File: src/rtl/clk_en_gen.sv
// -----------------------------------------------------------------------------
// clk_en_gen -- multi-channel fractional clock-enable generator
//
// Each channel is a phase accumulator. On every accumulator carry it emits a
// one-cycle tick strobe and toggles a square wave, so the tick rate is
// f_clk*inc/2^ACC_W and the square wave runs at half of that. Increments are
// retuned glitch-free through a per-channel shadow register. The shadow is
// only copied into the active increment on a tick edge or when the channel
// starts. A run/stop handshake stops a channel only when its square wave is
// low.
//
// Optional feature macro: CLK_EN_GEN_STATS_EN
//   defined   : tick_cnt_o carries a 32-bit tick counter per channel
//   undefined : tick_cnt_o is tied to zero and no counter logic exists
//
// Ports
//   clk_i       system clock
//   rst_i       synchronous active-high reset
//   cfg_we_i    write cfg_inc_i into the shadow increment of channel cfg_ch_i
//   cfg_ch_i    channel select for cfg_we_i (values >= NUM_CH are ignored)
//   cfg_inc_i   new increment value
//   run_req_i   per-channel level request to run
//   running_o   1 while the channel is in RUN or DRAIN
//   tick_o      one-cycle strobe on accumulator carry
//   sq_o        square wave, toggles on every tick
//   tick_cnt_o  per-channel tick counters, channel 0 in [31:0]
// -----------------------------------------------------------------------------
module clk_en_gen #(
   parameter int                NUM_CH      = 4,
   parameter int                ACC_W       = 24,
   parameter logic [ACC_W-1:0]  DEFAULT_INC = 24'h15798F,
   parameter int                CH_W        = (NUM_CH > 1) ? $clog2(NUM_CH) : 1
) (
   input  logic                 clk_i,
   input  logic                 rst_i,
   input  logic                 cfg_we_i,
   input  logic [CH_W-1:0]      cfg_ch_i,
   input  logic [ACC_W-1:0]     cfg_inc_i,
   input  logic [NUM_CH-1:0]    run_req_i,
   output logic [NUM_CH-1:0]    running_o,
   output logic [NUM_CH-1:0]    tick_o,
   output logic [NUM_CH-1:0]    sq_o,
   output logic [NUM_CH*32-1:0] tick_cnt_o
);

   typedef enum logic [1:0] {
      ST_STOP  = 2'd0,
      ST_START = 2'd1,
      ST_RUN   = 2'd2,
      ST_DRAIN = 2'd3
   } state_e;

   for (genvar g = 0; g < NUM_CH; g++) begin : g_ch
      state_e           state_q, state_d;
      logic [ACC_W-1:0] acc_q, acc_d;
      logic [ACC_W-1:0] act_q, act_d;
      logic [ACC_W-1:0] shd_q, shd_d;
      logic             run_q, run_d;
      logic             tick_q, tick_d;
      logic             sq_q, sq_d;
      logic [ACC_W:0]   sum;
      logic             carry;
      logic             wr_hit;

      // One extra bit so the carry out of the wrapping add is never lost.
      assign sum    = {1'b0, acc_q} + {1'b0, act_q};
      assign carry  = sum[ACC_W];
      // Out-of-range channel numbers match no g and are dropped here.
      assign wr_hit = cfg_we_i && (cfg_ch_i == CH_W'(g));

      always_comb begin
         state_d = state_q;
         acc_d   = acc_q;
         act_d   = act_q;
         run_d   = run_q;
         tick_d  = 1'b0;
         sq_d    = sq_q;
         shd_d   = wr_hit ? cfg_inc_i : shd_q;

         case (state_q)
            ST_STOP: begin
               acc_d = '0;
               run_d = 1'b0;
               sq_d  = 1'b0;
               if (run_req_i[g]) begin
                  state_d = ST_START;
               end
            end
            ST_START: begin
               acc_d   = '0;
               act_d   = shd_q;
               run_d   = 1'b1;
               state_d = ST_RUN;
            end
            ST_RUN, ST_DRAIN: begin
               acc_d  = sum[ACC_W-1:0];
               tick_d = carry;
               run_d  = 1'b1;
               // shd_q (not shd_d) so a write landing on a tick edge only
               // takes effect at the following tick.
               if (carry) begin
                  sq_d  = ~sq_q;
                  act_d = shd_q;
               end
               if (run_req_i[g]) begin
                  state_d = ST_RUN;
               end else if (state_q == ST_RUN) begin
                  state_d = ST_DRAIN;
               end else if (act_q == '0) begin
                  // A zero rate would never produce the falling tick.
                  state_d = ST_STOP;
                  sq_d    = 1'b0;
               end else if (carry && sq_q) begin
                  state_d = ST_STOP;
               end
            end
            default: begin
               state_d = ST_STOP;
            end
         endcase
      end

      always_ff @(posedge clk_i) begin
         if (rst_i) begin
            state_q <= ST_STOP;
            acc_q   <= '0;
            act_q   <= DEFAULT_INC;
            shd_q   <= DEFAULT_INC;
            run_q   <= 1'b0;
            tick_q  <= 1'b0;
            sq_q    <= 1'b0;
         end else begin
            state_q <= state_d;
            acc_q   <= acc_d;
            act_q   <= act_d;
            shd_q   <= shd_d;
            run_q   <= run_d;
            tick_q  <= tick_d;
            sq_q    <= sq_d;
         end
      end

      assign running_o[g] = run_q;
      assign tick_o[g]    = tick_q;
      assign sq_o[g]      = sq_q;

`ifdef CLK_EN_GEN_STATS_EN
      logic [31:0] cnt_q, cnt_d;

      // tick_d is only ever set in RUN/DRAIN, so the count holds in STOP.
      always_comb begin
         cnt_d = cnt_q;
         if (state_q == ST_START) begin
            cnt_d = '0;
         end else if (tick_d) begin
            cnt_d = cnt_q + 32'd1;
         end
      end

      always_ff @(posedge clk_i) begin
         if (rst_i) begin
            cnt_q <= '0;
         end else begin
            cnt_q <= cnt_d;
         end
      end

      assign tick_cnt_o[g*32 +: 32] = cnt_q;
`else
      assign tick_cnt_o[g*32 +: 32] = '0;
`endif
   end : g_ch

endmodule : clk_en_gen

File: config.mk
export PLATFORM = asap7
export DESIGN_NAME = clk_en_gen
export DESIGN_NICKNAME = d
export VERILOG_FILES = /design/src/rtl/clk_en_gen.sv
export SDC_FILE = /design/constraint.sdc
export NUM_CORES = 1
export LEC_CHECK = 0
export ABC_AREA = 0
export BUFFER_PORTS_ARGS = -buffer_cell BUFx2_ASAP7_75t_R
export CORE_UTILIZATION = 60
export CORNER = TC
export CTS_BUF_LIST = BUFx16f_ASAP7_75t_R
export DETAILED_ROUTE_END_ITERATION = 6
export PLACE_DENSITY = 0.85
export SYNTH_ARGS = -nofsm -noshare
export SYNTH_HDL_FRONTEND = slang
export SYNTH_SLANG_ARGS = --single-unit
File: constraint.sdc
# times in ps, capacitances in fF
create_clock -name clk_i -period 580 [get_ports clk_i]
set_input_delay 116 -clock clk_i [delete_from_list [all_inputs] [get_ports clk_i]]
set_output_delay 116 -clock clk_i [all_outputs]
set_load 1 [all_outputs]
[Word-level counts from Yosys, hierarchy flattened]
Index checks and enable logic that the tools add are counted.
Widths: inputs -> output; s select.
Cells by class
  add/sub/neg operators: 4
  eq/ne operators: 27
  muxes and demuxes: 60
  bitwise gates (word level): 8
  reductions and logical operators: 49
Operators by type and width (count)
  $pmux 24 s2: 8
  $add 24x24->25: 4
  $logic_not 24->1: 4
  $mux 24: 4
  $mux 2: 20
  $pmux 2 s3: 4
  $reduce_or 2->1: 12
  $eq 2x2->1 const B: 10
  $ne 5x5->1 const B: 4
  $mux 1: 16
  $ne 2x2->1 const B: 8
  $pmux 1 s2: 8
  $reduce_and 2->1: 8
  $reduce_bool 2->1: 8
  $reduce_or 3->1: 4
  $eq 2x1->1 const B: 5
  $logic_not 2->1: 5
  $logic_and 1x1->1: 8
  $not 1->1: 8
Storage, ports and cells
  flip-flop bits (word level): 308
  input port bits: 33
  word-level logic and storage cells: 176

[Logic depth before layout (Yosys ltp)]
  depth in word-level cells: 7
  depth in mapped cells: 12
  depth with buffers taken out: 10

[Worst setup path after synthesis]
Ideal clock, no wire load.
  path type: reg2reg
  start point: reg g_ch[0].act_q[0]
  end point: reg g_ch[0].act_q[10]
  library setup time: 20.1 ps
  data arrival time: 397.0 ps
  slack: 162.9 ps
  cell stages (with the launch flop): 13
  path buffers: 2
  cell sequence: DFFHQNx1 NOR2x1 FAx1 MAJx2 OA221x2 OR3x1 AO211x2 AO21x1 AO21x1 BUFx2 BUFx2 NAND2x1 OA211x2
On the way
  cells in the longest elaborated chain, start to end: 3
Ends and longest elaborated chain
  from (decl): line 56  | logic [ACC_W-1:0] act_q, act_d;
  from (signal assigned): line 135  | act_q <= act_d;
  $add 24x24->25: line 66  | assign sum = {1'b0, acc_q} + {1'b0, act_q};
  $ne 2x2->1 (no source line)
  $reduce_and 2->1 (no source line)
No other way between the ends.
A chain may end at the register's enable or synchronous reset.

[Worst setup path after layout]
  start point: reg g_ch[0].act_q[1]
  end point: reg g_ch[0].act_q[9]
The elaborated chain is that of the path after synthesis.

==> flow_summary.rst <==
.. list-table::
   :header-rows: 1

   * - Metric
     - Value
   * - Result of the run
     - finished clean
   * - Starting utilization of the core area
     - 0.6101
   * - Via count of the first global-routing pass
     - 15.78k
   * - FFs w/ async S/R, synth
     - 0
   * - Kind of end point of the critical path
     - flop
   * - Largest area contributor in the netlist
     - DFFHQNx1_ASAP7_75t_R
   * - Data arrival time of the worst path
     - approximately 520 ps
   * - Maximum Capacitance Violations
     - 0
   * - TNS Setup
     - 0 ps
   * - Die span in y
     - roughly 23 um
   * - Slew Limit Fails
     - 0
   * - Core box area
     - 437.8 um2
   * - Kind of critical path
     - flop to flop
   * - Area of the multi-input gates
     - approximately 160 um2
   * - Peak fanout along the critical path
     - 25
   * - Register bit total from synthesis
     - 308
   * - Post-DP HPWL
     - 3425 um
   * - Final-report hold violation count
     - 0
   * - Post-detailed-route via-to-cell ratio
     - 7.550
   * - Vias
     - ~17k
   * - Fmax
     - approximately 2200 MHz
   * - Share of layout cells above drive strength 1
     - 0.4032
   * - Final setup violation count
     - 0
   * - Sequential power share
     - 0.454
   * - Area growth from synthesis to layout
     - 2.047%
   * - TritonCTS clock tree
     - built
   * - Cts-stage hold buffer count
     - 0
   * - Clock slew at reported path FFs
     - 19 ps
   * - Relative slew margins
     - 0.3808
   * - Largest net degree at the start of global routing
     - roughly 120
   * - Critical path launch point type
     - flop
   * - Hold/Removal Path Class
     - flop to flop
   * - Final critical-path required period
     - approximately 460 ps
   * - Seq/Total Area, Yosys
     - 0.3362
   * - Clk Tree Root Cell
     - BUFx16f_ASAP7_75t_R
   * - Setup repair after global routing missed its margin
     - no
   * - Leak Pwr
     - 256.7 nW
   * - Leading register cell type out of synthesis
     - DFFHQNx1_ASAP7_75t_R
   * - Global-route wire length before repair
     - ~7500 um
   * - Chip Width
     - 23.10 um
   * - Worst Max-Slew Pin Slew
     - a little under 200 ps
   * - Placer congestion estimate
     - between 0.5 and 0.6
   * - Cts bufs inserted
     - 18
   * - Data required, critical path
     - about 640 ps
   * - Depth of the worst hold-timing path
     - 2
   * - Number of antenna repair diodes
     - 0
   * - Power dissipated by switching net loads
     - 0.5060 mW
   * - Net switching fraction of the power
     - 0.3024
   * - Peak supply drop
     - between 3 and 4 mV
   * - Avg Cell Area, Syn
     - about 0.13 um2
   * - Largest cells by area after synthesis
     - DFFHQNx1_ASAP7_75t_R 34%, NAND2x1_ASAP7_75t_R 7.0%, BUFx2_ASAP7_75t_R 6.1%, XOR2x2_ASAP7_75t_R 5.4%, OA211x2_ASAP7_75t_R 4.9%
   * - Number of DRC markers after the initial detailed-route iteration
     - 334
   * - Total GRT Usage
     - 0.1030
   * - Max Buffers Root-to-Sink
     - 3
   * - Share of power burned in the clock network
     - 0.279
   * - Sink count of the clock tree
     - 308
   * - Synth top area share
     - 0.3362
   * - Count of instances resized after the clock tree is built
     - 0
   * - Final std cells w/o fill
     - about 2.2k
   * - Internal power
     - ~1.2 mW
   * - Worst Reg2Reg Path Length in Cells
     - 10
   * - DRC violation count after routing
     - 0
   * - Yosys warns
     - 1
   * - Total number of H-tree levels
     - 1
   * - Row count
     - 77
   * - Part of the cycle the worst path needs
     - 0.7955
   * - Cell count after synthesis
     - 2083
   * - Routed WL
     - 4658 um
   * - Latest clock arrival within the worst-skew pair
     - ~75 ps
   * - Combinational fraction of design power
     - 0.266
   * - Post-synth design cell area
     - 267.1 um2
   * - Die area
     - between 500 and 600 um2
   * - WL/cell
     - about 2.1 um
   * - Total Nets Final
     - approximately 2.1k
   * - Area used by sequential logic in the layout
     - 89.81 um2
   * - Fill count
     - roughly 2.1k
   * - Top Ports
     - 173
   * - Overflow left after global routing
     - 0
   * - Number of distinct library cell variants in the gate-level netlist after synthesis
     - 40
   * - Setup bufs post-CTS
     - 0
   * - Number of nets with antenna violations after detailed routing
     - 0
   * - Dpl cells
     - roughly 2.2k
   * - Number of buffers inserted by port buffering
     - between 40 and 50
   * - Power density over the cells
     - ~6000 nW/um2
   * - DR pass1 iterations
     - 4
   * - Skew final
     - ~8.9 ps
==> cell usage in the layout, fill, tap and decap left out, types with 86 or more instances in the layout <==
cell,count
XOR2x2_ASAP7_75t_R,90
NOR2x1_ASAP7_75t_R,86
DFFHQNx1_ASAP7_75t_R,308
TIELOx1_ASAP7_75t_R,128
AO21x1_ASAP7_75t_R,87
OA211x2_ASAP7_75t_R,113
NAND2x1_ASAP7_75t_R,214
OR2x2_ASAP7_75t_R,139
AND3x1_ASAP7_75t_R,125
AND2x2_ASAP7_75t_R,131
INVx1_ASAP7_75t_R,102
==> per-stage QoR <==
stage | worst slack, ps | util | total power [mW] | hold slack, ps | cell area (um2)
after floorplan | 162.9 | - | 1.199 | 66.73 | 272.7
after global placement | 134.6 | 0.6046 | 1.217 | 68.36 | 264.7
after detailed placement | 128.9 | 0.6046 | 1.223 | 67.94 | 264.7
after CTS | 125.5 | 0.6225 | 1.675 | 68.67 | 272.6
after global routing | 105.1 | 0.6225 | 1.716 | 69.99 | 272.6
final | 118.6 | 0.6225 | 1.673 | 68.39 | 272.6
==> synth_stat cells, types with 3 or more instances <==
library cell and number:
AO32x1_ASAP7_75t_R 3, NOR2x1_ASAP7_75t_R 86, FAx1_ASAP7_75t_R 4, OAI22x1_ASAP7_75t_R 3, XNOR2x2_ASAP7_75t_R 82, OA21x2_ASAP7_75t_R 78, MAJx2_ASAP7_75t_R 75, AO22x1_ASAP7_75t_R 4
OR3x1_ASAP7_75t_R 44, DFFHQNx1_ASAP7_75t_R 308, NAND2x1_ASAP7_75t_R 214, XNOR2x1_ASAP7_75t_R 8, OA22x2_ASAP7_75t_R 16, BUFx2_ASAP7_75t_R 225, OA222x2_ASAP7_75t_R 4, OR4x1_ASAP7_75t_R 24
AND4x1_ASAP7_75t_R 21, NAND3x1_ASAP7_75t_R 7, AO21x1_ASAP7_75t_R 87, AO211x2_ASAP7_75t_R 6, AOI21x1_ASAP7_75t_R 20, OAI21x1_ASAP7_75t_R 16, BUFx3_ASAP7_75t_R 3, XOR2x2_ASAP7_75t_R 90
AO31x2_ASAP7_75t_R 5, OA221x2_ASAP7_75t_R 4, AND3x1_ASAP7_75t_R 125, AND5x1_ASAP7_75t_R 14, INVx1_ASAP7_75t_R 100, AND2x2_ASAP7_75t_R 131, OR2x2_ASAP7_75t_R 139, OA31x2_ASAP7_75t_R 5
AOI22x1_ASAP7_75t_R 4, OR5x1_ASAP7_75t_R 4, AOI211x1_ASAP7_75t_R 5, OA211x2_ASAP7_75t_R 113
==> worst max-delay path, cell delays in order, from the launching register on <==
cell,delay [ps]
DFFHQNx1_ASAP7_75t_R,65
INVx1_ASAP7_75t_R,24
FAx1_ASAP7_75t_R,31
MAJx2_ASAP7_75t_R,37
OA221x2_ASAP7_75t_R,34
OR3x1_ASAP7_75t_R,40
AO211x2_ASAP7_75t_R,30
AO21x1_ASAP7_75t_R,27
AO21x1_ASAP7_75t_R,83
NAND2x1_ASAP7_75t_R,33
OA211x2_ASAP7_75t_R,32
==> power groups by stage <==
| stage | Combinational, mW | Clock (mW) | Sequential, mW |
|---|---|---|---|
| 2_1_floorplan | 0.434 | 0 | 0.765 |
| 3_3_place_gp | 0.436 | 0 | 0.780 |
| 3_5_place_dp | 0.442 | 0 | 0.781 |
| 4_1_cts | 0.444 | 0.469 | 0.762 |
| 5_1_grt | 0.467 | 0.487 | 0.763 |
| 6_report | 0.446 | 0.467 | 0.760 |
==> logic make-up after synthesis <==
group / synth area share
buffers and inverters: 0.07986
flip-flops: 0.3362
other: 0.0001638
adder cells (fa/ha/maj): 0.03990
AO/OA/AOI/OAI: 0.1628
AND/OR/NAND/NOR: 0.2725
XOR/XNOR: 0.1085
==> per-layer routing <==
metal  track usage  vias to the layer above  routed length [um]
M7               0                        -                   0
M3          0.2201                      772                2357
M1               -                     6683                   -
M6               0                        0                   0
M5         0.01569                        0                 120
M2          0.2418                     9158                1759
M4         0.01949                      149                 421
==> final cells by class <==
type,instances,share of cell area
Tap cell,154,0.01647
Sequential cell,308,0.3295
Clock buffer,19,0.02236
Timing Repair Buffer,55,0.01637
Inverter,100,0.01621
Tie cell,128,0.02054
Clock inverter,12,0.006526
Multi-Input combinational cell,1444,0.5720
==> flip-flops by register name, summed over array words and instances (netlist names) <==
signal	flops
g_ch.tick_q	4
g_ch.sq_q	4
g_ch.act_q	96
g_ch.state_q	8
g_ch.shd_q	96
g_ch.run_q	4
g_ch.acc_q	96
==> final timing paths <==
check / from / to / slack [ps]
setup reg to reg: g_ch[0].act_q[1] / g_ch[0].act_q[9] / 119
setup / recovery: g_ch[0].act_q[1] / g_ch[0].act_q[9] / 119
hold reg to reg: g_ch[1].shd_q[16] / g_ch[1].shd_q[16] / 68
hold / removal: g_ch[1].shd_q[16] / g_ch[1].shd_q[16] / 68
Note: power is estimated with default switching activity, not from simulation.
